This run uses the IHP SG13G2 PDK with a modified .lib file. The gates' delay, capacitance and power values were changed, so the results differ from those of the original IHP SG13G2. The other PDK files (.lef, .gds, wire RC) are unchanged.

`config.mk`:
```
export PLATFORM = ihp-sg13g2
export DESIGN_NAME = led_trail_pwm_flat
export DESIGN_NICKNAME = d
export VERILOG_FILES = /design/src/rtl/led_trail_pwm_if.sv /design/src/rtl/led_trail_pwm.sv /design/src/flat_wrapper.sv
export SDC_FILE = /design/constraint.sdc
export NUM_CORES = 1
export LEC_CHECK = 0
export BUFFER_PORTS_ARGS = -buffer_cell sg13g2_buf_2
export CORE_MARGIN = 35
export CORE_UTILIZATION = 45
export DETAILED_ROUTE_END_ITERATION = 10
export LIB_FILES = /design/modified/sg13g2_stdcell_typ_1p20V_25C.lib
export PLACE_DENSITY = 0.67
export SETUP_SLACK_MARGIN = 0.2
export SLEW_MARGIN = 30
export SYNTH_ARGS = -nofsm -noshare
export SYNTH_HDL_FRONTEND = slang
export SYNTH_SLANG_ARGS = --single-unit
```
`constraint.sdc`:
```
create_clock -name CLK -period 1.1 [get_ports CLK]
set_clock_uncertainty 0.2 [all_clocks]
set_input_delay 0.165 -clock CLK [delete_from_list [all_inputs] [get_ports CLK]]
set_output_delay 0.165 -clock CLK [all_outputs]
set_load 0.005 [all_outputs]
```
`src/rtl/led_trail_pwm_if.sv`:
```
// Pin bundle for the LED trail PWM block.
// The driver side uses master; the block itself uses slave.
interface led_trail_pwm_if #(
  parameter int width = 8
);
  logic             ENABLE;
  logic             TICK;
  logic [width-1:0] LEDS_IN;
  logic [width-1:0] LEDS_PWM;
  logic             PWM_SYNC;

  modport master (
    output ENABLE,
    output TICK,
    output LEDS_IN,
    input  LEDS_PWM,
    input  PWM_SYNC
  );

  modport slave (
    input  ENABLE,
    input  TICK,
    input  LEDS_IN,
    output LEDS_PWM,
    output PWM_SYNC
  );
endinterface

```
`src/rtl/led_trail_pwm.sv`:
```
// LED trail: per-channel brightness that decays on TICK.
// Each brightness value drives a registered PWM output.
module led_trail_pwm #(
  parameter int width      = 8,
  parameter int pwm_bits   = 4,
  parameter int decay_step = 4
) (
  input  logic            CLK,
  input  logic            RSTn,
  led_trail_pwm_if.slave  bus
);
  typedef logic [pwm_bits-1:0] lvl_t;

  localparam lvl_t MAX  = '1;
  localparam lvl_t STEP = lvl_t'(decay_step);

  lvl_t                   cnt_q, cnt_d;
  lvl_t [width-1:0]       bright_q, bright_d;
  logic [width-1:0]       pwm_q, pwm_d;
  logic                   sync_q, sync_d;

  always_comb begin
    cnt_d    = cnt_q;
    bright_d = bright_q;
    pwm_d    = '0;
    sync_d   = 1'b0;
    if (bus.ENABLE) begin
      cnt_d  = cnt_q + lvl_t'(1);
      sync_d = (cnt_q == '0);
      for (int i = 0; i < width; i++) begin
        // MAX is forced solid so a freshly lit LED has no gap
        pwm_d[i] = (bright_q[i] == MAX) ||
                   (bright_q[i] > cnt_q);
        if (bus.LEDS_IN[i]) begin
          bright_d[i] = MAX;
        end else if (bus.TICK) begin
          bright_d[i] = (bright_q[i] > STEP) ?
                        bright_q[i] - STEP : '0;
        end
      end
    end
  end

  always_ff @(posedge CLK or negedge RSTn) begin
    if (!RSTn) begin
      cnt_q    <= '0;
      bright_q <= '0;
      pwm_q    <= '0;
      sync_q   <= 1'b0;
    end else begin
      cnt_q    <= cnt_d;
      bright_q <= bright_d;
      pwm_q    <= pwm_d;
      sync_q   <= sync_d;
    end
  end

  assign bus.LEDS_PWM = pwm_q;
  assign bus.PWM_SYNC = sync_q;
endmodule

```
`src/flat_wrapper.sv`:
```
// flat-port wrapper written by rule: the top's interface ports become plain ports
module led_trail_pwm_flat 
#(
  parameter int width      = 8,
  parameter int pwm_bits   = 4,
  parameter int decay_step = 4
)
  (CLK, RSTn, bus_ENABLE, bus_TICK, bus_LEDS_IN, bus_LEDS_PWM, bus_PWM_SYNC);
  led_trail_pwm_if #(.width(width)) bus_i ();
  input  logic CLK;
  input  logic RSTn;
  input wire logic [$bits(bus_i.ENABLE)-1:0] bus_ENABLE;
  input wire logic [$bits(bus_i.TICK)-1:0] bus_TICK;
  input wire logic [$bits(bus_i.LEDS_IN)-1:0] bus_LEDS_IN;
  output wire logic [$bits(bus_i.LEDS_PWM)-1:0] bus_LEDS_PWM;
  output wire logic [$bits(bus_i.PWM_SYNC)-1:0] bus_PWM_SYNC;
  assign bus_i.ENABLE = bus_ENABLE;
  assign bus_i.TICK = bus_TICK;
  assign bus_i.LEDS_IN = bus_LEDS_IN;
  assign bus_LEDS_PWM = bus_i.LEDS_PWM;
  assign bus_PWM_SYNC = bus_i.PWM_SYNC;
  led_trail_pwm #(.width(width), .pwm_bits(pwm_bits), .decay_step(decay_step)) u_core (.CLK(CLK), .RSTn(RSTn), .bus(bus_i));
endmodule
```
`ihp-sg13g2_excerpts/config.mk`:
```
# From ihp-sg13g2/config.mk (excerpt)
# A value set with ?= is a default, which the design's own settings replace.
export DONT_USE_CELLS += \
sg13g2_lgcp_1 \
sg13g2_sighold \
sg13g2_slgcp_1 \
sg13g2_dfrbp_2
export IO_PLACER_V ?= Metal2
export IO_PLACER_H ?= Metal3
export MIN_ROUTING_LAYER    ?= Metal2
export MAX_ROUTING_LAYER    ?= Metal5
```
`ihp-sg13g2_excerpts/tech.lef`:
```
# From ihp-sg13g2/lef/sg13g2_tech.lef (excerpt)
LAYER Metal2
  TYPE ROUTING ;
  DIRECTION VERTICAL ;
  PITCH 0.48 ;
  WIDTH 0.20 ;
END Metal2
LAYER Metal3
  TYPE ROUTING ;
  DIRECTION HORIZONTAL ;
  PITCH 0.42 ;
  WIDTH 0.20 ;
END Metal3
LAYER Metal4
  TYPE ROUTING ;
  DIRECTION VERTICAL ;
  PITCH 0.48 ;
  WIDTH 0.20 ;
END Metal4
LAYER Metal5
  TYPE ROUTING ;
  DIRECTION HORIZONTAL ;
  PITCH 0.42 ;
  WIDTH 0.20 ;
END Metal5
# From ihp-sg13g2/lef/sg13g2_stdcell.lef (excerpt)
SITE CoreSite
  CLASS CORE ;
  SIZE 0.48 BY 3.78 ;
END CoreSite
```
`ihp-sg13g2_excerpts/setRC.tcl`:
```
# From ihp-sg13g2/setRC.tcl (excerpt)
# kohm/um and pF/um, for estimates until the routed wires are extracted.
set_layer_rc -layer Metal2 -resistance 2.53519E-03 -capacitance 1.69121E-04
set_layer_rc -layer Metal3 -resistance 1.54329E-03 -capacitance 1.82832E-04
set_layer_rc -layer Metal4 -resistance 6.31424E-04 -capacitance 1.66454E-04
set_layer_rc -layer Metal5 -resistance 6.84051E-04 -capacitance 8.57431E-05
set_wire_rc -signal -resistance 2.07259E-03 -capacitance 1.73072E-04
set_wire_rc -clock -resistance 2.48603E-03 -capacitance 1.44812E-04
```
`ihp-sg13g2_excerpts/modified/cells.lib`:
```
/* modified .lib (not the original values) */
/* Excerpt of the modified library that the flow read. Cells: for some kinds of gate, the type with
   the most total area after synthesis (run 1). Some cells of the worst setup path after synthesis
   (run 1) are included. Delay tables are given for some arcs of that path, cut to the rows and
   columns near its slews and loads. Of an arc's conditions, only those that set its delay on the
   path are kept. Further tables are examples, with their first few index points only. Everything
   else is left out. */
/* /design/modified/sg13g2_stdcell_typ_1p20V_25C.lib (modified) */
library (sg13g2_stdcell_typ_1p20V_25C) {
  delay_model : table_lookup;
  capacitive_load_unit (1,pf);
  leakage_power_unit : "1pW";
  time_unit : "1ns";
  voltage_unit : "1V";
  nom_voltage : 1.2;
  power_lut_template (POWER_7x7ds1) {
    variable_1 : input_transition_time;
    variable_2 : total_output_net_capacitance;
  }
  lu_table_template (TIMING_DELAY_7x7ds1) {
    variable_1 : input_net_transition;
    variable_2 : total_output_net_capacitance;
  }
  power_lut_template (passive_POWER_7x1ds1) {
    variable_1 : input_transition_time;
  }
  cell (sg13g2_a221oi_1) {
    area : 14.5152;
    pin (Y) {
      direction : "output";
      function : "!((A1*A2)+(B1*B2)+C1)";
      timing () {
        related_pin : "B1";
        timing_sense : negative_unate;
        timing_type : combinational;
        when : "(A1 * !A2 * B2 * !C1)";
        cell_rise (TIMING_DELAY_7x7ds1) {
          index_1 ("0.0186, 0.0966");
          index_2 ("0.001, 0.0234, 0.039");
          values ( \
            "0.099253, 0.308081, 0.451138", \
            "0.126989, 0.338988, 0.482666" \
          );
        }
      }
    }
    pin (A1) {
      direction : "input";
      capacitance : 0.00320387;
    }
    pin (A2) {
      direction : "input";
      capacitance : 0.00324267;
    }
    pin (B1) {
      direction : "input";
      capacitance : 0.00315849;
    }
    pin (B2) {
      direction : "input";
      capacitance : 0.00326224;
    }
    pin (C1) {
      direction : "input";
      capacitance : 0.00308437;
    }
  }
  cell (sg13g2_a22oi_1) {
    area : 10.8486;
    cell_leakage_power : 68.0439;
    pin (Y) {
      direction : "output";
      function : "!((A1*A2)+(B1*B2))";
    }
    pin (A1) {
      direction : "input";
      capacitance : 0.0033519;
    }
    pin (A2) {
      direction : "input";
      capacitance : 0.00334335;
    }
    pin (B1) {
      direction : "input";
      capacitance : 0.0032809;
    }
    pin (B2) {
      direction : "input";
      capacitance : 0.00325662;
    }
  }
  cell (sg13g2_and2_1) {
    area : 9.072;
    cell_leakage_power : 129.353;
    pin (X) {
      direction : "output";
      function : "(A*B)";
      timing () {
        related_pin : "B";
        timing_sense : positive_unate;
        timing_type : combinational;
        cell_fall (TIMING_DELAY_7x7ds1) {
          index_1 ("0.0186, 0.0966, 0.174");
          index_2 ("0.001, 0.0234");
          values ( \
            "0.0553003, 0.106168", \
            "0.0876293, 0.139515", \
            "0.108776, 0.161875" \
          );
        }
      }
    }
    pin (A) {
      direction : "input";
      capacitance : 0.00216118;
    }
    pin (B) {
      direction : "input";
      capacitance : 0.0021557;
    }
  }
  cell (sg13g2_buf_8) {
    area : 23.5872;
    cell_leakage_power : 339.418;
    pin (X) {
      direction : "output";
      function : "A";
      timing () {
        related_pin : "A";
        timing_sense : positive_unate;
        timing_type : combinational;
        cell_fall (TIMING_DELAY_7x7ds1) {
          index_1 ("0.0186, 0.0966");
          index_2 ("0.001, 0.1872");
          values ( \
            "0.0491718, 0.100296", \
            "0.0781544, 0.130222" \
          );
        }
      }
    }
    pin (A) {
      direction : "input";
      capacitance : 0.00813749;
    }
  }
  cell (sg13g2_dfrbpq_1) {
    area : 48.9888;
    cell_leakage_power : 377.782;
    pin (Q) {
      direction : "output";
      function : "IQ";
      timing () {
        related_pin : "CLK";
        timing_sense : non_unate;
        timing_type : rising_edge;
        cell_fall (TIMING_DELAY_7x7ds1) {
          index_1 ("0.0186, 0.0966");
          index_2 ("0.001, 0.0234, 0.039");
          values ( \
            "0.155828, 0.211209, 0.246168", \
            "0.193813, 0.249322, 0.284419" \
          );
        }
      }
    }
    pin (CLK) {
      direction : "input";
      capacitance : 0.00307434;
      internal_power () {
        rise_power (passive_POWER_7x1ds1) {
          index_1 ("0.0186, 0.0966, 0.174");
          values ( \
            "0.012041, 0.0116199, 0.0116487" \
          );
        }
      }
    }
    pin (D) {
      direction : "input";
      capacitance : 0.00157578;
    }
    pin (RESET_B) {
      direction : "input";
      capacitance : 0.00564619;
    }
    ff (IQ,IQN) {
      clear : "RESET_B'";
      clocked_on : "CLK";
      next_state : "D";
    }
  }
  cell (sg13g2_inv_1) {
    area : 5.4432;
    cell_leakage_power : 54.8128;
    pin (Y) {
      direction : "output";
      function : "!(A)";
      timing () {
        related_pin : "A";
        timing_sense : negative_unate;
        timing_type : combinational;
        cell_rise (TIMING_DELAY_7x7ds1) {
          index_1 ("0.0186, 0.0966, 0.174");
          index_2 ("0.001, 0.0234, 0.039");
          values ( \
            "0.0172743, 0.0713134, 0.107635", \
            "0.0334601, 0.106998, 0.144767", \
            "0.0415458, 0.135265, 0.177439" \
          );
        }
      }
    }
    pin (A) {
      direction : "input";
      capacitance : 0.0026954;
    }
  }
  cell (sg13g2_nand2_1) {
    area : 7.2576;
    cell_leakage_power : 71.4961;
    pin (Y) {
      direction : "output";
      function : "!(A*B)";
      internal_power () {
        related_pin : "B";
        rise_power (POWER_7x7ds1) {
          index_1 ("0.0186, 0.0966");
          index_2 ("0.001, 0.0234");
          values ( \
            "0.00216751, 0.00233145", \
            "0.001998, 0.00218019" \
          );
        }
      }
    }
    pin (A) {
      direction : "input";
      capacitance : 0.00308795;
    }
    pin (B) {
      direction : "input";
      capacitance : 0.00318659;
    }
  }
  cell (sg13g2_nand3_1) {
    area : 9.072;
    pin (Y) {
      direction : "output";
      function : "!(A*B*C)";
      timing () {
        related_pin : "C";
        timing_sense : negative_unate;
        timing_type : combinational;
        cell_fall (TIMING_DELAY_7x7ds1) {
          index_1 ("0.0186, 0.0966, 0.174");
          index_2 ("0.001, 0.0234, 0.039");
          values ( \
            "0.0388627, 0.130909, 0.194101", \
            "0.0563672, 0.152159, 0.21569", \
            "0.0679245, 0.170124, 0.234493" \
          );
        }
      }
    }
    pin (A) {
      direction : "input";
      capacitance : 0.00308135;
    }
    pin (B) {
      direction : "input";
      capacitance : 0.00322015;
    }
    pin (C) {
      direction : "input";
      capacitance : 0.00318771;
    }
  }
  cell (sg13g2_nor3_1) {
    area : 9.072;
    cell_leakage_power : 70.3622;
    pin (Y) {
      direction : "output";
      function : "!(A+B+C)";
      timing () {
        related_pin : "A";
        timing_sense : negative_unate;
        timing_type : combinational;
        cell_rise (TIMING_DELAY_7x7ds1) {
          index_1 ("0.0186, 0.0966");
          index_2 ("0.001, 0.0234");
          values ( \
            "0.0806049, 0.289382", \
            "0.107457, 0.318133" \
          );
        }
      }
    }
    pin (A) {
      direction : "input";
      capacitance : 0.00301098;
    }
    pin (B) {
      direction : "input";
      capacitance : 0.00302226;
    }
    pin (C) {
      direction : "input";
      capacitance : 0.00289876;
    }
  }
  cell (sg13g2_o21ai_1) {
    area : 9.072;
    cell_leakage_power : 101.312;
    pin (Y) {
      direction : "output";
      function : "!((A1+A2)*B1)";
      timing () {
        related_pin : "A2";
        timing_sense : negative_unate;
        timing_type : combinational;
        cell_rise (TIMING_DELAY_7x7ds1) {
          index_1 ("0.0186, 0.0966");
          index_2 ("0.001, 0.0234");
          values ( \
            "0.0473719, 0.175255", \
            "0.0711969, 0.204114" \
          );
        }
      }
      internal_power () {
        related_pin : "B1";
        rise_power (POWER_7x7ds1) {
          index_1 ("0.0186, 0.0966");
          index_2 ("0.001, 0.0234, 0.039");
          values ( \
            "0.00233029, 0.00303695, 0.00302646", \
            "0.00211926, 0.00271218, 0.0027658" \
          );
        }
      }
    }
    pin (A1) {
      direction : "input";
      capacitance : 0.00387728;
    }
    pin (A2) {
      direction : "input";
      capacitance : 0.00384169;
    }
    pin (B1) {
      direction : "input";
      capacitance : 0.00369107;
    }
  }
  cell (sg13g2_xnor2_1) {
    area : 14.5152;
    cell_leakage_power : 185.029;
    pin (Y) {
      direction : "output";
      function : "!(A^B)";
      timing () {
        related_pin : "A";
        timing_sense : non_unate;
        timing_type : combinational;
        cell_rise (TIMING_DELAY_7x7ds1) {
          index_1 ("0.0186, 0.0966, 0.174");
          index_2 ("0.001, 0.0234, 0.039");
          values ( \
            "0.0522203, 0.178958, 0.265293", \
            "0.0786603, 0.20984, 0.296524", \
            "0.0950853, 0.236512, 0.323945" \
          );
        }
      }
    }
    pin (A) {
      direction : "input";
      capacitance : 0.00489096;
    }
    pin (B) {
      direction : "input";
      capacitance : 0.00442683;
    }
  }
}
```
The following results are with the modified .lib, not the original.
# After elaboration in Yosys (flattened, before gate mapping)
# Cells that the tools add are included.
[word_totals]
output_inout_bits = 9
inputBits = 12
elab_cells = 95
ff_bits = 45
[op_classes]
eq_ne = 8
n_reduce_logical = 25
muxes = 26
n_lt_le_gt_ge = 16
n_addsub = 9
[op_table]
columns = ["op", "n"]
rows = [
  ["4-bit 2-to-1 mux", 24],
  ["4-bit == test (second input constant)", 8],
  ["4-bit by 3-bit > comparator with 1-bit output (second input constant)", 8],
  ["4-bit > comparator", 8],
  ["4-bit by 3-bit subtractor with 4-bit output (second input constant)", 8],
  ["2-bit AND reduction", 8],
  ["2-bit nonzero test", 8],
  ["1-bit logical OR", 8],
  ["8-bit 2-to-1 mux", 1],
  ["4-bit by 1-bit adder with 4-bit output (second input constant)", 1],
  ["4-bit logical NOT", 1],
  ["1-bit 2-to-1 mux", 1],
]

# Logic depth before layout (Yosys ltp)
# Gate-level depths: netlist (run 1).
[logic_depth]
word_depth = 4
depth_mapped = 6
ltp_nobuf = 4

# Worst setup path after synthesis (run 1)
# No wires, ideal clock.
[synth_path]
kind = "register to register"
from = "register u_core.cnt_q[0]"
to = "register u_core.pwm_q[6] (netlist: u_core.bus.LEDS_PWM[6])"
setup_ns = 0.142
arrival_ns = 0.634
synth_period_minus_slack_ns = 0.976
path_buffers = 2
path_stages_with_launch = 7
path_slack_ns = 0.124
required_time_ns = 0.758
path_cell_list = "dfrbpq_1 and2_1 buf_8 buf_16 o21ai_1 nand3_1 a221oi_1"
[synth_via]
elab_chain_len = 3
[synth_rtl]
columns = ["element", "line_no", "text"]
rows = [
  ["start, declared", "led_trail_pwm.sv:17", "lvl_t cnt_q, cnt_d;"],
  ["start signal, assigned", "led_trail_pwm.sv:51", "cnt_q <= cnt_d;"],
  ["4-bit > comparator", "led_trail_pwm.sv:33", "(bright_q[i] > cnt_q);"],
  ["1-bit logical OR", "led_trail_pwm.sv:32", "pwm_d[i] = (bright_q[i] == MAX) ||"],
  ["8-bit 2-to-1 mux", "led_trail_pwm.sv:27", "if (bus.ENABLE) begin"],
  ["named net u_core.pwm_d[6]", "led_trail_pwm.sv:19", "logic [width-1:0] pwm_q, pwm_d;"],
  ["end signal, assigned", "led_trail_pwm.sv:53", "pwm_q <= pwm_d;"],
  ["end, declared", "led_trail_pwm.sv:19", ""],
]
# The timed path passes the listed nets, and every way through them passes these cells.
# A chain may end at the register's enable or synchronous reset.

# Worst setup path in the final report (run 1)
[layout_path]
from = "register u_core.cnt_q[2]"
to = "register u_core.pwm_q[7] (netlist: u_core.bus.LEDS_PWM[7])"
# The elaborated chain is that of the path after synthesis.

# Cells and area after synthesis (run 1), for the excerpt's cell types
[synth_cells_by_type]
columns = ["cell", "n", "area_um2"]
rows = [
  ["dfrbpq_1", 37, 1812.6],
  ["o21ai_1", 39, 353.8],
  ["nand2_1", 32, 232.2],
  ["inv_1", 25, 136.1],
  ["a22oi_1", 8, 86.8],
  ["nor3_1", 8, 72.6],
  ["buf_8", 2, 47.2],
  ["xnor2_1", 3, 43.5],
  ["and2_1", 2, 18.1],
  ["nand3_1", 2, 18.1],
  ["a221oi_1", 1, 14.5],
  ["types not in the excerpt (11)", 61, 611.5],
  ["all cells", 220, 3447.1],
]

# Cell delays on the worst setup path before layout (run 1)
# No wires, ideal clock.
[synth_path_start]
kind = "register to register"
launch_clock_arrival_ns = 0.0000
[synth_arcs]
columns = ["cell", "pins", "edges", "input_transition_ns", "fanout", "load_cap_pF", "arc_delay_ns"]
rows = [
  ["dfrbpq_1", "CLK->Q", "rise->fall", 0.0000, 6, 0.0193, 0.1920],
  ["and2_1", "B->X", "fall->fall", 0.0676, 1, 0.0080, 0.0917],
  ["buf_8", "A->X", "fall->fall", 0.0330, 7, 0.0386, 0.0649],
  ["buf_16", "A->X", "fall->fall", 0.0237, 10, 0.0312, 0.0553],
  ["o21ai_1", "A2->Y", "fall->rise", 0.0172, 1, 0.0033, 0.0602],
  ["nand3_1", "C->Y", "rise->fall", 0.0565, 1, 0.0032, 0.0565],
  ["a221oi_1", "B1->Y", "fall->rise", 0.0439, 1, 0.0016, 0.1136],
]
[synth_capture]
arrival_ns = 0.6340
required_time_ns = 0.7585
path_slack_ns = 0.1245

The following results are with the modified .lib, not the original.
==> results of run 1 <==
repair_timing:
item	CTS	global route
resized for setup	8	1
setup endpoints to repair	8	8
endpoints found under the hold margin	18	0
hold buffers	9	0
pin swaps	13	9
setup buffers	7	0
sequential cells by signal (all words and copies together) (netlist names):
register             flops
u_core.bright_q         24
u_core.bus.LEDS_PWM      8
u_core.bus.PWM_SYNC      1
u_core.cnt_q             4
per-layer routing:
metal | global-route usage [%] | up-vias | wire length, microns
Metal4 | 0 | 2 | 111
Metal3 | 6.02 | 25 | 2710
Metal2 | 7.82 | 657 | 3110
Metal1 | - | 879 | -
Metal5 | 0 | - | 18
Yosys cell counts:
cell type / number
sg13g2_buf_16: 1
sg13g2_nor4_1: 1
sg13g2_a21oi_1: 8
sg13g2_a22oi_1: 8
sg13g2_nand4_1: 1
sg13g2_xnor2_1: 3
sg13g2_nand2_1: 32
sg13g2_buf_2: 4
sg13g2_nand2b_1: 24
sg13g2_and2_1: 2
sg13g2_inv_1: 25
sg13g2_buf_4: 1
sg13g2_nand3b_1: 8
sg13g2_buf_8: 2
sg13g2_nand3_1: 2
sg13g2_nor3_1: 8
sg13g2_dfrbpq_1: 37
sg13g2_nor2_1: 9
sg13g2_a221oi_1: 1
sg13g2_o21ai_1: 39
sg13g2_buf_1: 3
sg13g2_xor2_1: 1
final timing paths:
check,startpoint,end,cells after the start
worst min-delay path,bus_ENABLE,u_core.bright_q[27],4
max in group asynchronous,RSTn,u_core.cnt_q[3],2
worst min register to register,u_core.bright_q[24],u_core.bright_q[24],2
min in group asynchronous,RSTn,u_core.bright_q[30],2
worst max register to register,u_core.cnt_q[2],u_core.bus.LEDS_PWM[7],6
worst max-delay path,u_core.cnt_q[2],u_core.bus.LEDS_PWM[7],6
metrics by stage:
step	cells	hold slack (ps)	setup WS, ps
floorplan	220	50.6	147
global route	285	74.3	110
finish	285	65.4	168
global placement	253	87.4	136
CTS	285	62.1	169
detailed placement	253	91.4	104
area by class of cell:
type                    count  area share [%]
flip-flops and latches     37            44.3
inverters                  25            3.36
clock buffers              16            4.96
multi-input cells         147            32.7
repair buffers             60            14.7
critical path, delay by kind of cell (launching register included):
family,cells,cell delay (ps)
compound gates,3,230
flops,1,200
buf+inv,2,110
simple gates,1,60
power by group through the flow:
stage | logic [mW] | registers (mW) | clock network (mW)
finish | 1.22 | 2.42 | 0.939
global route | 1.34 | 2.44 | 1.01
CTS | 1.22 | 2.42 | 0.960
detailed placement | 1.00 | 2.46 | 0
global placement | 0.994 | 2.45 | 0
floorplan | 0.905 | 2.41 | 0
kinds of logic after synthesis:
family	Yosys count
xor+xnor	4
compound gates	56
simple gates	87
flops	37
buf+inv	36
==> summary.log, run 1 <==
qor: min_path.class_of_the_tightest_hold_or_removal_check in -> reg
qor: routing.drt_pre_antenna_iters 4
qor: logic_synthesis.yosys-mux-area-fraction 0%
qor: critical_path.worstPathArrival 780 ps
qor: grt.number_of_global_route_vias_before_repair 1586
qor: critical_path.critical_path.cell_chain buf_8 > buf_1 > nand2b_1 > o21ai_1 > o21ai_1 > a21oi_1
qor: timing.setup_viol 0
qor: critical_path.max_fo_critical_path 6
qor: clock_network.clk_latency 170 ps
qor: timing.final_hold_viol_count 0
qor: layout.layout.core_utilization 56.4%
qor: logic_synthesis.synth_compound_gate_area_share 15.3%
qor: logic_synthesis.synth_largest_area_cell sg13g2_dfrbpq_1
qor: critical_path.max_stage_delay 200 ps
qor: timing.unrepaired_setup_endpoints_after_global_routing true
qor: power_and_ir_drop.power_frac_seq 52.8%
qor: layout.num-nets-final 292
qor: grt.number_of_antenna_violations_at_the_first_check_in_global_routing 0
qor: routing.wl_per_cell 20.9 microns
qor: clock_network.clk_path_buf_depth 2
qor: critical_path.path_class reg -> reg
qor: critical_path.timing.critical_path.from_type flop
qor: power_and_ir_drop.totalPowerFinal 4.58 mW
qor: routing.via_cell_ratio 5.48
qor: logic_synthesis.synth_cell_types 22
qor: layout.commonest_non_fill_non_tap_cells_in_the_layout 39 x sg13g2_o21ai_1, 34 x sg13g2_dfrbpq_1, 32 x sg13g2_nand2_1, 30 x sg13g2_buf_1
qor: floorplanning.die_area 24800 sq um
qor: placed_design.dpl_cell_area 3660 sq um
qor: flow_run.cap_viol_max_count 0
qor: timing.slew_violations 0
qor: timing.setup_tns 0 ps
qor: timing.drv_fanout 0
qor: layout.final-seq-area 1820 sq um
qor: layout.post_route_cell_area 4100 sq um
qor: routing.drc_errors 0
qor: clock_network.ctsRootBufferMaster sg13g2_buf_4
qor: logic_synthesis.post_synthesis_register_bit_count 37
qor: routing.routed_wl 5.95 mm
qor: critical_path.timing.reg2reg.setup_slack 170 ps
qor: logic_synthesis.synth_seq_area_share 52.6%
qor: layout.nFillCells 415
qor: logic_synthesis.post_synth.cell_area_avg 15.7 sq um
qor: logic_synthesis.post_synth_xor_area_fraction 1.68%
qor: grt.grt_remaining_overflow 0
qor: logic_synthesis.post-synth-top-area-fraction 52.6%
qor: clock_network.clk_pin_slew_worst_paths 30 ps
qor: timing.finalWorstPathRequiredPeriod 932 ps
qor: power_and_ir_drop.power.share.combinational 26.7%
qor: floorplanning.floorplan.rows 22
qor: grt.grt_max_degree 9
qor: floorplanning.floorplan.die.width 158 microns
qor: power_and_ir_drop.power.net_switching 1.02 mW
qor: floorplanning.initial_core_util 47.5%
qor: run_status.status complete, no violations
qor: critical_path.critical-path-slowest-cell sg13g2_dfrbpq_2
qor: grt.grt.total_usage 3.42%
qor: logic_synthesis.yosys.area_share.simple 21.7%
qor: timing.max_clock_freq 1070 MHz
qor: logic_synthesis.postSynthCellCount 220
qor: routing.vias 1563
qor: routing.first_iter_violations 64
qor: clock_network.h-tree-depth 3
qor: layout.layout_commonest_cell sg13g2_o21ai_1
qor: layout.layout_overhead_on_the_synthesized_area 18.9%
qor: logic_synthesis.yosysWarnings 1
qor: logic_synthesis.dominant_combinational_cell_family_by_area_after_synthesis simple AND/OR/NAND/NOR gates
qor: power_and_ir_drop.switching_share 22.3%
qor: critical_path.worstPathRequired 950 ps
qor: placed_design.global_placer_s_final_weighted_congestion 0.493
qor: layout.multiInputGateArea 1340 sq um
qor: power_and_ir_drop.power_report.internal_total 3.56 mW
qor: power_and_ir_drop.share_clk_of_total_power 20.5%
qor: critical_path.setup.worst_path.end_class flop
qor: clock_network.tritoncts_num_sinks 37
qor: grt.first_pass_grt_wire_length 9.50 mm
qor: critical_path.path_common_cell sg13g2_o21ai_1
qor: clock_network.tritoncts done
qor: logic_synthesis.synth_nets 232
qor: power_and_ir_drop.p_per_area 1120 nW/um^2
qor: floorplanning.tap-cell-count 0
qor: routing.route.antenna.remaining_nets 0
qor: layout.antennaDiodeCount 0
qor: floorplanning.top_level_ports 21
qor: floorplanning.floorplan.core_area 7260 sq um
qor: placed_design.dpl.hpwl 4.31 mm
qor: logic_synthesis.post_synth_instance_area 3450 sq um
qor: logic_synthesis.synthTopCellsByArea sg13g2_dfrbpq_1 53%, sg13g2_o21ai_1 10%, sg13g2_nand2_1 6.7%
qor: power_and_ir_drop.power.ir.vdd_worst 0.00798 V
qor: floorplanning.die_h 158 microns
qor: timing.timing_worst_slew_pin_value 184 ps
qor: placed_design.portBuffers 20
qor: timing.relSlewSlack 92.7%
qor: layout.layout-drive-gt1-share 15.1%
qor: clock_network.cts_made_buffers 9
qor: power_and_ir_drop.power.static_leakage 155 nW
qor: timing.part_of_the_cycle_the_worst_path_needs 84.7%
No activity file was read; power rests on OpenSTA's default activity.
==> run 2: changes to the inputs <==
--- a/config.mk
+++ b/config.mk
@@ -10,7 +10,7 @@
 export CORE_UTILIZATION = 45
 export DETAILED_ROUTE_END_ITERATION = 10
 export LIB_FILES = /design/modified/sg13g2_stdcell_typ_1p20V_25C.lib
-export PLACE_DENSITY = 0.67
+export PLACE_DENSITY = 0.7
 export SETUP_SLACK_MARGIN = 0.2
 export SLEW_MARGIN = 30
 export SYNTH_ARGS = -nofsm -noshare
==> constraint.sdc (replaced) <==
create_clock -name CLK -period 0.8 [get_ports CLK]
set_clock_uncertainty 0.2 [all_clocks]
set_input_delay 0.12 -clock CLK [delete_from_list [all_inputs] [get_ports CLK]]
set_output_delay 0.12 -clock CLK [all_outputs]
set_load 0.005 [all_outputs]
The following results are with the modified .lib, not the original.
==> summary.log, run 2 (same netlist as run 1, synthesis figures left out) <==
qor: grt.grtUsagemetal4 0.0909% [+0.091 points]
qor: timing.unrepaired_setup_endpoints_after_global_routing true
qor: critical_path.setup.worst_path.end_class flop
qor: timing.setup_viol 9 [+9]
qor: layout.commonest_non_fill_non_tap_cells_in_the_layout 39 x sg13g2_o21ai_1, 35 x sg13g2_buf_2, 30 x sg13g2_nand2_1, 26 x sg13g2_buf_1, 25 x sg13g2_inv_1
qor: timing.postLayoutSetupSlackWorst -150 ps [-318 ps]
qor: layout.max_reg_flops 24 [unchanged]
qor: timing.fin_hold_ws -109 ps [-175 ps]
qor: power_and_ir_drop.power.share.combinational 30.8% [+4.1 points]
qor: run_status.failed_checks hold timing, setup timing
qor: placed_design.portBuffers 20 [unchanged]
qor: floorplanning.floorplan.core_area 7260 sq um [unchanged]
qor: run_status.status finished, violations left
qor: power_and_ir_drop.power.static_leakage 141 nW [-9.1%]
qor: grt.number_of_global_route_vias_before_repair 1712 [+7.9%]
qor: clock_network.ctsRootBufferMaster sg13g2_buf_4
qor: timing.relSlewSlack 94.1% [+1.4 points]
qor: timing.final_hold_viol_count 27 [+27]
qor: routing.wl_per_cell 21.6 microns [+3.5%]
qor: power_and_ir_drop.power_frac_seq 50.0% [-2.8 points]
qor: floorplanning.die_area 24800 sq um [unchanged]
qor: routing.drc_errors 0 [unchanged]
qor: power_and_ir_drop.power.ir.vdd_worst 0.0121 V [+52%]
qor: timing.timing_worst_slew_pin_value 149 ps [-35.2 ps]
qor: timing.finalWorstPathRequiredPeriod 950 ps [+18.4 ps]
qor: grt.grt_remaining_overflow 0 [unchanged]
qor: layout.layout_overhead_on_the_synthesized_area 29.3%
qor: power_and_ir_drop.switching_share 22.4% [+0.12 points]
qor: critical_path.worstPathRequired 650 ps [-300 ps]
qor: layout.num-nets-final 308 [+5.5%]
qor: routing.drt_pre_antenna_iters 4 [unchanged]
qor: clock_network.cts_made_buffers 9 [unchanged]
qor: routing.routed_wl 6.51 mm [+9.4%]
qor: min_path.class_of_the_tightest_hold_or_removal_check in -> reg
qor: timing.max_clock_freq 1050 MHz [-1.9%]
qor: floorplanning.initial_core_util 47.5% [unchanged]
qor: layout.final_cell_count_no_fill 301 [+5.6%]
qor: clock_network.clk_latency 170 ps [about the same]
qor: floorplanning.tap-cell-count 0 [unchanged]
qor: timing.drv_fanout 0 [unchanged]
qor: critical_path.path_class reg -> reg
qor: critical_path.worstPathArrival 800 ps [+20 ps]
qor: power_and_ir_drop.p_per_area 1500 nW/um^2 [+35%]
qor: placed_design.dpl.hpwl 4.90 mm [+14%]
qor: flow_run.cap_viol_max_count 0 [unchanged]
qor: critical_path.timing.critical_path.from_type flop
qor: clock_network.tritoncts_num_sinks 37 [unchanged]
qor: layout.layout-drive-gt1-share 31.6% [+16 points]
qor: grt.grt.total_usage 3.71% [+0.30 points]
qor: layout.antennaDiodeCount 0 [unchanged]
qor: power_and_ir_drop.power.net_switching 1.50 mW [+47%]
qor: floorplanning.die_h 158 microns [unchanged]
qor: clock_network.clk_path_buf_depth 2 [unchanged]
qor: floorplanning.floorplan.rows 22 [unchanged]
qor: timing.slew_violations 0 [unchanged]
qor: placed_design.numPlacedInstances 270 [+6.7%]
qor: routing.via_cell_ratio 5.76 [+5.0%]
qor: placed_design.place_ws -159 ps [-263 ps]
qor: routing.vias 1733 [+11%]
qor: power_and_ir_drop.share_clk_of_total_power 19.2% [-1.3 points]
qor: power_and_ir_drop.power_report.internal_total 5.20 mW [+46%]
qor: grt.grt.metal2_usage 9.03% [+1.2 points]
qor: routing.first_iter_violations 103 [+61%]
qor: grt.first_pass_grt_wire_length 10.3 mm [+8.4%]
qor: critical_path.max_fo_critical_path 5 [-1]
qor: grt.gr-max-usage-layer Metal2
qor: layout.top_register u_core.bright_q
qor: timing.part_of_the_cycle_the_worst_path_needs 119% [+34 points]
qor: clock_network.tritoncts done
qor: layout.layout_commonest_cell sg13g2_o21ai_1
qor: clock_network.h-tree-depth 3 [unchanged]
qor: clock_network.clk_pin_slew_worst_paths 30 ps [about the same]
qor: floorplanning.floorplan.die.width 158 microns [unchanged]
qor: routing.route.antenna.remaining_nets 0 [unchanged]
qor: grt.grt_max_degree 9 [unchanged]
qor: grt.gr-usage-metal3 6.05% [+0.029 points]
qor: grt.number_of_antenna_violations_at_the_first_check_in_global_routing 0 [unchanged]
qor: layout.nFillCells 404 [-2.7%]
qor: placed_design.global_placer_s_final_weighted_congestion 0.481 [-2.4%]
qor: floorplanning.top_level_ports 21 [unchanged]
-- run 2: cell count changes in the layout (fill, tap and decap cells not counted), sizes merged --
cell and delta:
buf +25, dlygate4sd3 -9
-- run 2: area by class of cell --
class	instances	area (sq um)	area share (%)
inverter	25	136	3.05
clock buffer	16	203	4.56
sequential	37	1840	41.3
timing repair buffer	76	862	19.3
multi-input combinational	147	1420	31.7
-- run 2: metrics by stage --
step | hold WS, ps | utilization (%) | cell area [sq um] | total power, mW | setup TNS, ps
2_1_floorplan | 5.61 | - | 3660 | 4.62 | -824
3_3_place_gp | 63.9 | 54.7 | 3980 | 4.96 | -971
3_5_place_dp | 62.9 | 54.7 | 3980 | 5.01 | -1190
4_1_cts | -118 | 60.6 | 4400 | 6.61 | -974
5_1_grt | -119 | 61.4 | 4460 | 6.99 | -1360
6_report | -109 | 61.4 | 4460 | 6.70 | -978
-- run 2: worst paths after layout --
check | cells after the start | start | endpoint | slack [ps]
setup / recovery | 6 | u_core.cnt_q[1] | u_core.bus.LEDS_PWM[0] | -150
hold / removal | 3 | bus_LEDS_IN[1] | u_core.bright_q[7] | -110
setup reg to reg | 6 | u_core.cnt_q[1] | u_core.bus.LEDS_PWM[0] | -150
hold reg to reg | 2 | u_core.bright_q[4] | u_core.bright_q[4] | 100
max in group asynchronous | 3 | RSTn | u_core.bus.LEDS_PWM[4] | 310
min in group asynchronous | 2 | RSTn | u_core.bright_q[14] | -40
-- run 2: power by group through the flow --
stage	logic (mW)	clock network (mW)	registers, mW
after floorplan	1.29	0	3.33
after global placement	1.62	0	3.34
after detailed placement	1.66	0	3.35
after CTS	1.96	1.31	3.34
after global routing	2.22	1.39	3.38
final	2.06	1.29	3.35
-- run 2: worst max-delay path: stages (launching register included) --
cell and delay (ps):
sg13g2_dfrbpq_2 180, sg13g2_and2_2 90, sg13g2_buf_8 60, sg13g2_buf_1 50, sg13g2_o21ai_1 110, sg13g2_o21ai_1 70, sg13g2_a21oi_1 70
-- run 2: what timing repair did --
action	CTS	global route
hold endpoints to repair	29	29
endpoints found under the setup margin	46	46
setup buffers	13	2
pin swaps	33	22
resized for setup	25	10
-- run 2: metal layers --
metal	share of wire (%)	wire length, microns	up-vias
Metal5	0	0	-
Metal4	3.5	231	0
Metal3	45	2930	37
Metal2	51	3350	785
Metal1	-	-	911
==> run 3: changes to the inputs <==
--- a/config.mk
+++ b/config.mk
@@ -12,6 +12,7 @@
 export LIB_FILES = /design/modified/sg13g2_stdcell_typ_1p20V_25C.lib
 export PLACE_DENSITY = 0.7
 export SETUP_SLACK_MARGIN = 0.2
+export SKIP_LAST_GASP = 1
 export SLEW_MARGIN = 30
 export SYNTH_ARGS = -nofsm -noshare
 export SYNTH_HDL_FRONTEND = slang
The following results are with the modified .lib, not the original.
==> summary.log, run 3 (same netlist as run 1, synthesis figures left out) <==
qor: layout.top_register u_core.bright_q
qor: timing.part_of_the_cycle_the_worst_path_needs 119% [-0.13 points]
qor: floorplanning.tap-cell-count 0 [unchanged]
qor: layout.final-seq-area 1840 sq um [unchanged]
qor: run_status.failed_checks hold timing, setup timing
qor: routing.drt_pre_antenna_iters 4 [unchanged]
qor: timing.drv_fanout 0 [unchanged]
qor: critical_path.timing.critical_path.from_type flop
qor: timing.unrepaired_setup_endpoints_after_global_routing true
qor: critical_path.r2r-end u_core.bus.LEDS_PWM[0]
qor: routing.vias 1744 [+0.63%]
qor: critical_path.worstPathArrival 790 ps [about the same]
qor: power_and_ir_drop.p_per_area 1500 nW/um^2 [about the same]
qor: floorplanning.die_area 24800 sq um [unchanged]
qor: layout.multiInputGateArea 1410 sq um [-0.26%]
qor: placed_design.place_ws -159 ps [unchanged]
qor: run_status.status finished, violations left
qor: power_and_ir_drop.power.ir.vdd_worst 0.0146 V [+20%]
qor: layout.num-nets-final 308 [unchanged]
qor: layout.layout-drive-gt1-share 30.2% [-1.3 points]
qor: timing.postLayoutSetupSlackWorst -149 ps [+1.06 ps]
qor: routing.routed_wl 6.51 mm [about the same]
qor: critical_path.path_class reg -> reg
qor: placed_design.dpl.hpwl 4.90 mm [unchanged]
qor: critical_path.setup.worst_path.end_class flop
qor: routing.route.antenna.remaining_nets 0 [unchanged]
qor: layout.commonest_non_fill_non_tap_cells_in_the_layout 39 x sg13g2_o21ai_1, 33 x sg13g2_buf_2, 31 x sg13g2_nand2_1, 29 x sg13g2_buf_1, 25 x sg13g2_inv_1
qor: layout.nFillCells 409 [+1.2%]
qor: flow_run.cap_viol_max_count 0 [unchanged]
qor: grt.grt_max_degree 9 [unchanged]
qor: routing.drc_errors 0 [unchanged]
qor: critical_path.max_fo_critical_path 5 [unchanged]
qor: floorplanning.die_h 158 microns [unchanged]
qor: critical_path.timing.rr.start u_core.cnt_q[1]
qor: layout.post_route_cell_area 4430 sq um [-0.53%]
qor: critical_path.timing.reg2reg.setup_slack -150 ps [about the same]
qor: timing.finalWorstPathRequiredPeriod 949 ps [-1.06 ps]
qor: routing.via_cell_ratio 5.79 [+0.63%]
qor: power_and_ir_drop.power.net_switching 1.49 mW [-0.94%]
qor: critical_path.timing.critical_path.from u_core.cnt_q[1]
qor: clock_network.clk_path_buf_depth 2 [unchanged]
qor: routing.wl_per_cell 21.6 microns [about the same]
qor: power_and_ir_drop.switching_share 22.3% [-0.10 points]
qor: critical_path.number_of_cells_traversed_by_the_worst_register_to_register_path 6 [unchanged]
qor: grt.number_of_antenna_violations_at_the_first_check_in_global_routing 0 [unchanged]
qor: floorplanning.initial_core_util 47.5% [unchanged]
qor: grt.grt_remaining_overflow 0 [unchanged]
qor: grt.number_of_global_route_vias_before_repair 1712 [unchanged]
qor: layout.layout.core_utilization 61.0% [-0.32 points]
qor: timing.fin_hold_ws -106 ps [+3.13 ps]
qor: timing.slew_violations 0 [unchanged]
qor: floorplanning.floorplan.rows 22 [unchanged]
qor: timing.relSlewSlack 94.2% [+0.13 points]
qor: layout.max_reg_flops 24 [unchanged]
qor: power_and_ir_drop.power.static_leakage 142 nW [+0.31%]
qor: timing.final_hold_viol_count 27 [unchanged]
qor: critical_path.worstPathRequired 640 ps [about the same]
qor: timing.setup_viol 9 [unchanged]
qor: clock_network.ctsRootBufferMaster sg13g2_buf_4
qor: floorplanning.floorplan.core_area 7260 sq um [unchanged]
qor: power_and_ir_drop.share_clk_of_total_power 19.3% [about the same]
qor: clock_network.tritoncts_num_sinks 37 [unchanged]
qor: clock_network.cts_made_buffers 9 [unchanged]
qor: power_and_ir_drop.power_report.internal_total 5.18 mW [-0.35%]
qor: clock_network.clk_pin_slew_worst_paths 30 ps [about the same]
qor: power_and_ir_drop.power.share.combinational 30.6% [-0.2 points]
qor: min_path.class_of_the_tightest_hold_or_removal_check in -> reg
qor: placed_design.dpl_cell_area 3980 sq um [unchanged]
qor: layout.layout_commonest_cell sg13g2_o21ai_1
qor: routing.first_iter_violations 109 [+5.8%]
qor: floorplanning.top_level_ports 21 [unchanged]
qor: timing.max_clock_freq 1050 MHz [+0.11%]
qor: layout.layout_overhead_on_the_synthesized_area 28.6%
qor: clock_network.clk_latency 170 ps [about the same]
qor: floorplanning.floorplan.die.width 158 microns [unchanged]
qor: layout.antennaDiodeCount 0 [unchanged]
qor: min_path.min-delay-start bus_LEDS_IN[1]
qor: clock_network.tritoncts done
qor: grt.grt.total_usage 3.71% [unchanged]
qor: placed_design.global_placer_s_final_weighted_congestion 0.481 [unchanged]
qor: timing.timing_worst_slew_pin_value 145 ps [-3.24 ps]
qor: critical_path.critical_path.endpoint u_core.bus.LEDS_PWM[0]
qor: clock_network.h-tree-depth 3 [unchanged]
qor: grt.first_pass_grt_wire_length 10.3 mm [unchanged]
qor: power_and_ir_drop.power_frac_seq 50.2% [+0.2 points]
qor: placed_design.portBuffers 20 [unchanged]
run 3: cell types whose count changed in the layout (fill, tap and decap cells not counted):
cell | before | now
sg13g2_buf_1 | 26 | 29
sg13g2_nand2_1 | 30 | 31
sg13g2_buf_8 | 12 | 11
sg13g2_nand2_2 | 2 | 1
sg13g2_buf_2 | 35 | 33
run 3: critical path: stages, from the launching register on:
cell,delay [ps]
sg13g2_dfrbpq_2,180
sg13g2_and2_2,90
sg13g2_buf_8,60
sg13g2_buf_1,50
sg13g2_o21ai_1,110
sg13g2_o21ai_1,70
sg13g2_a21oi_1,70
run 3: how the worst min path moves through the flow:
stage / to / slack (ps) / depth (start not counted)
3_5_place_dp: u_core.bright_q[7] / 60 / 3
4_1_cts: u_core.bright_q[7] / -120 / 3
2_1_floorplan: u_core.bright_q[3] / 6 / 2
5_1_grt: u_core.bright_q[7] / -120 / 3
6_report: u_core.bright_q[7] / -110 / 3
3_3_place_gp: u_core.bright_q[7] / 60 / 3
run 3: area by class of cell:
| cell class | instances | area share [%] |
|---|---|---|
| Sequential cell | 37 | 41.5 |
| Clock buffer | 16 | 4.58 |
| Multi-Input combinational cell | 147 | 31.8 |
| Timing Repair Buffer | 76 | 19.0 |
| Inverter | 25 | 3.07 |
run 3: through the flow:
stage               total power [mW]  instances  setup TNS, ps
finish                          6.67        301           -958
CTS                             6.61        299           -974
detailed placement              5.01        270          -1190
global route                    6.97        301          -1360
global placement                4.96        270           -971
floorplan                       4.62        220           -824
run 3: per-layer routing:
layer / GRT usage [%] / wire (microns) / up-vias
Metal4: 0.0909 / 296 / 3
Metal5: 0 / 24 / -
Metal2: 9.03 / 3280 / 782
Metal3: 6.05 / 2910 / 50
Metal1: - / - / 909
run 3: power groups by stage:
stage	clock (mW)	combinational, mW	sequential [mW]
after floorplan	0	1.29	3.33
after global placement	0	1.62	3.34
after detailed placement	0	1.66	3.35
after CTS	1.31	1.96	3.34
after global routing	1.39	2.20	3.38
final	1.28	2.04	3.35
run 3: what timing repair did:
action	in CTS	in global routing
setup buffers	13	2
endpoints found under the hold margin	29	29
pin swaps	33	22
resized for setup	24	6
endpoints found under the setup margin	46	46
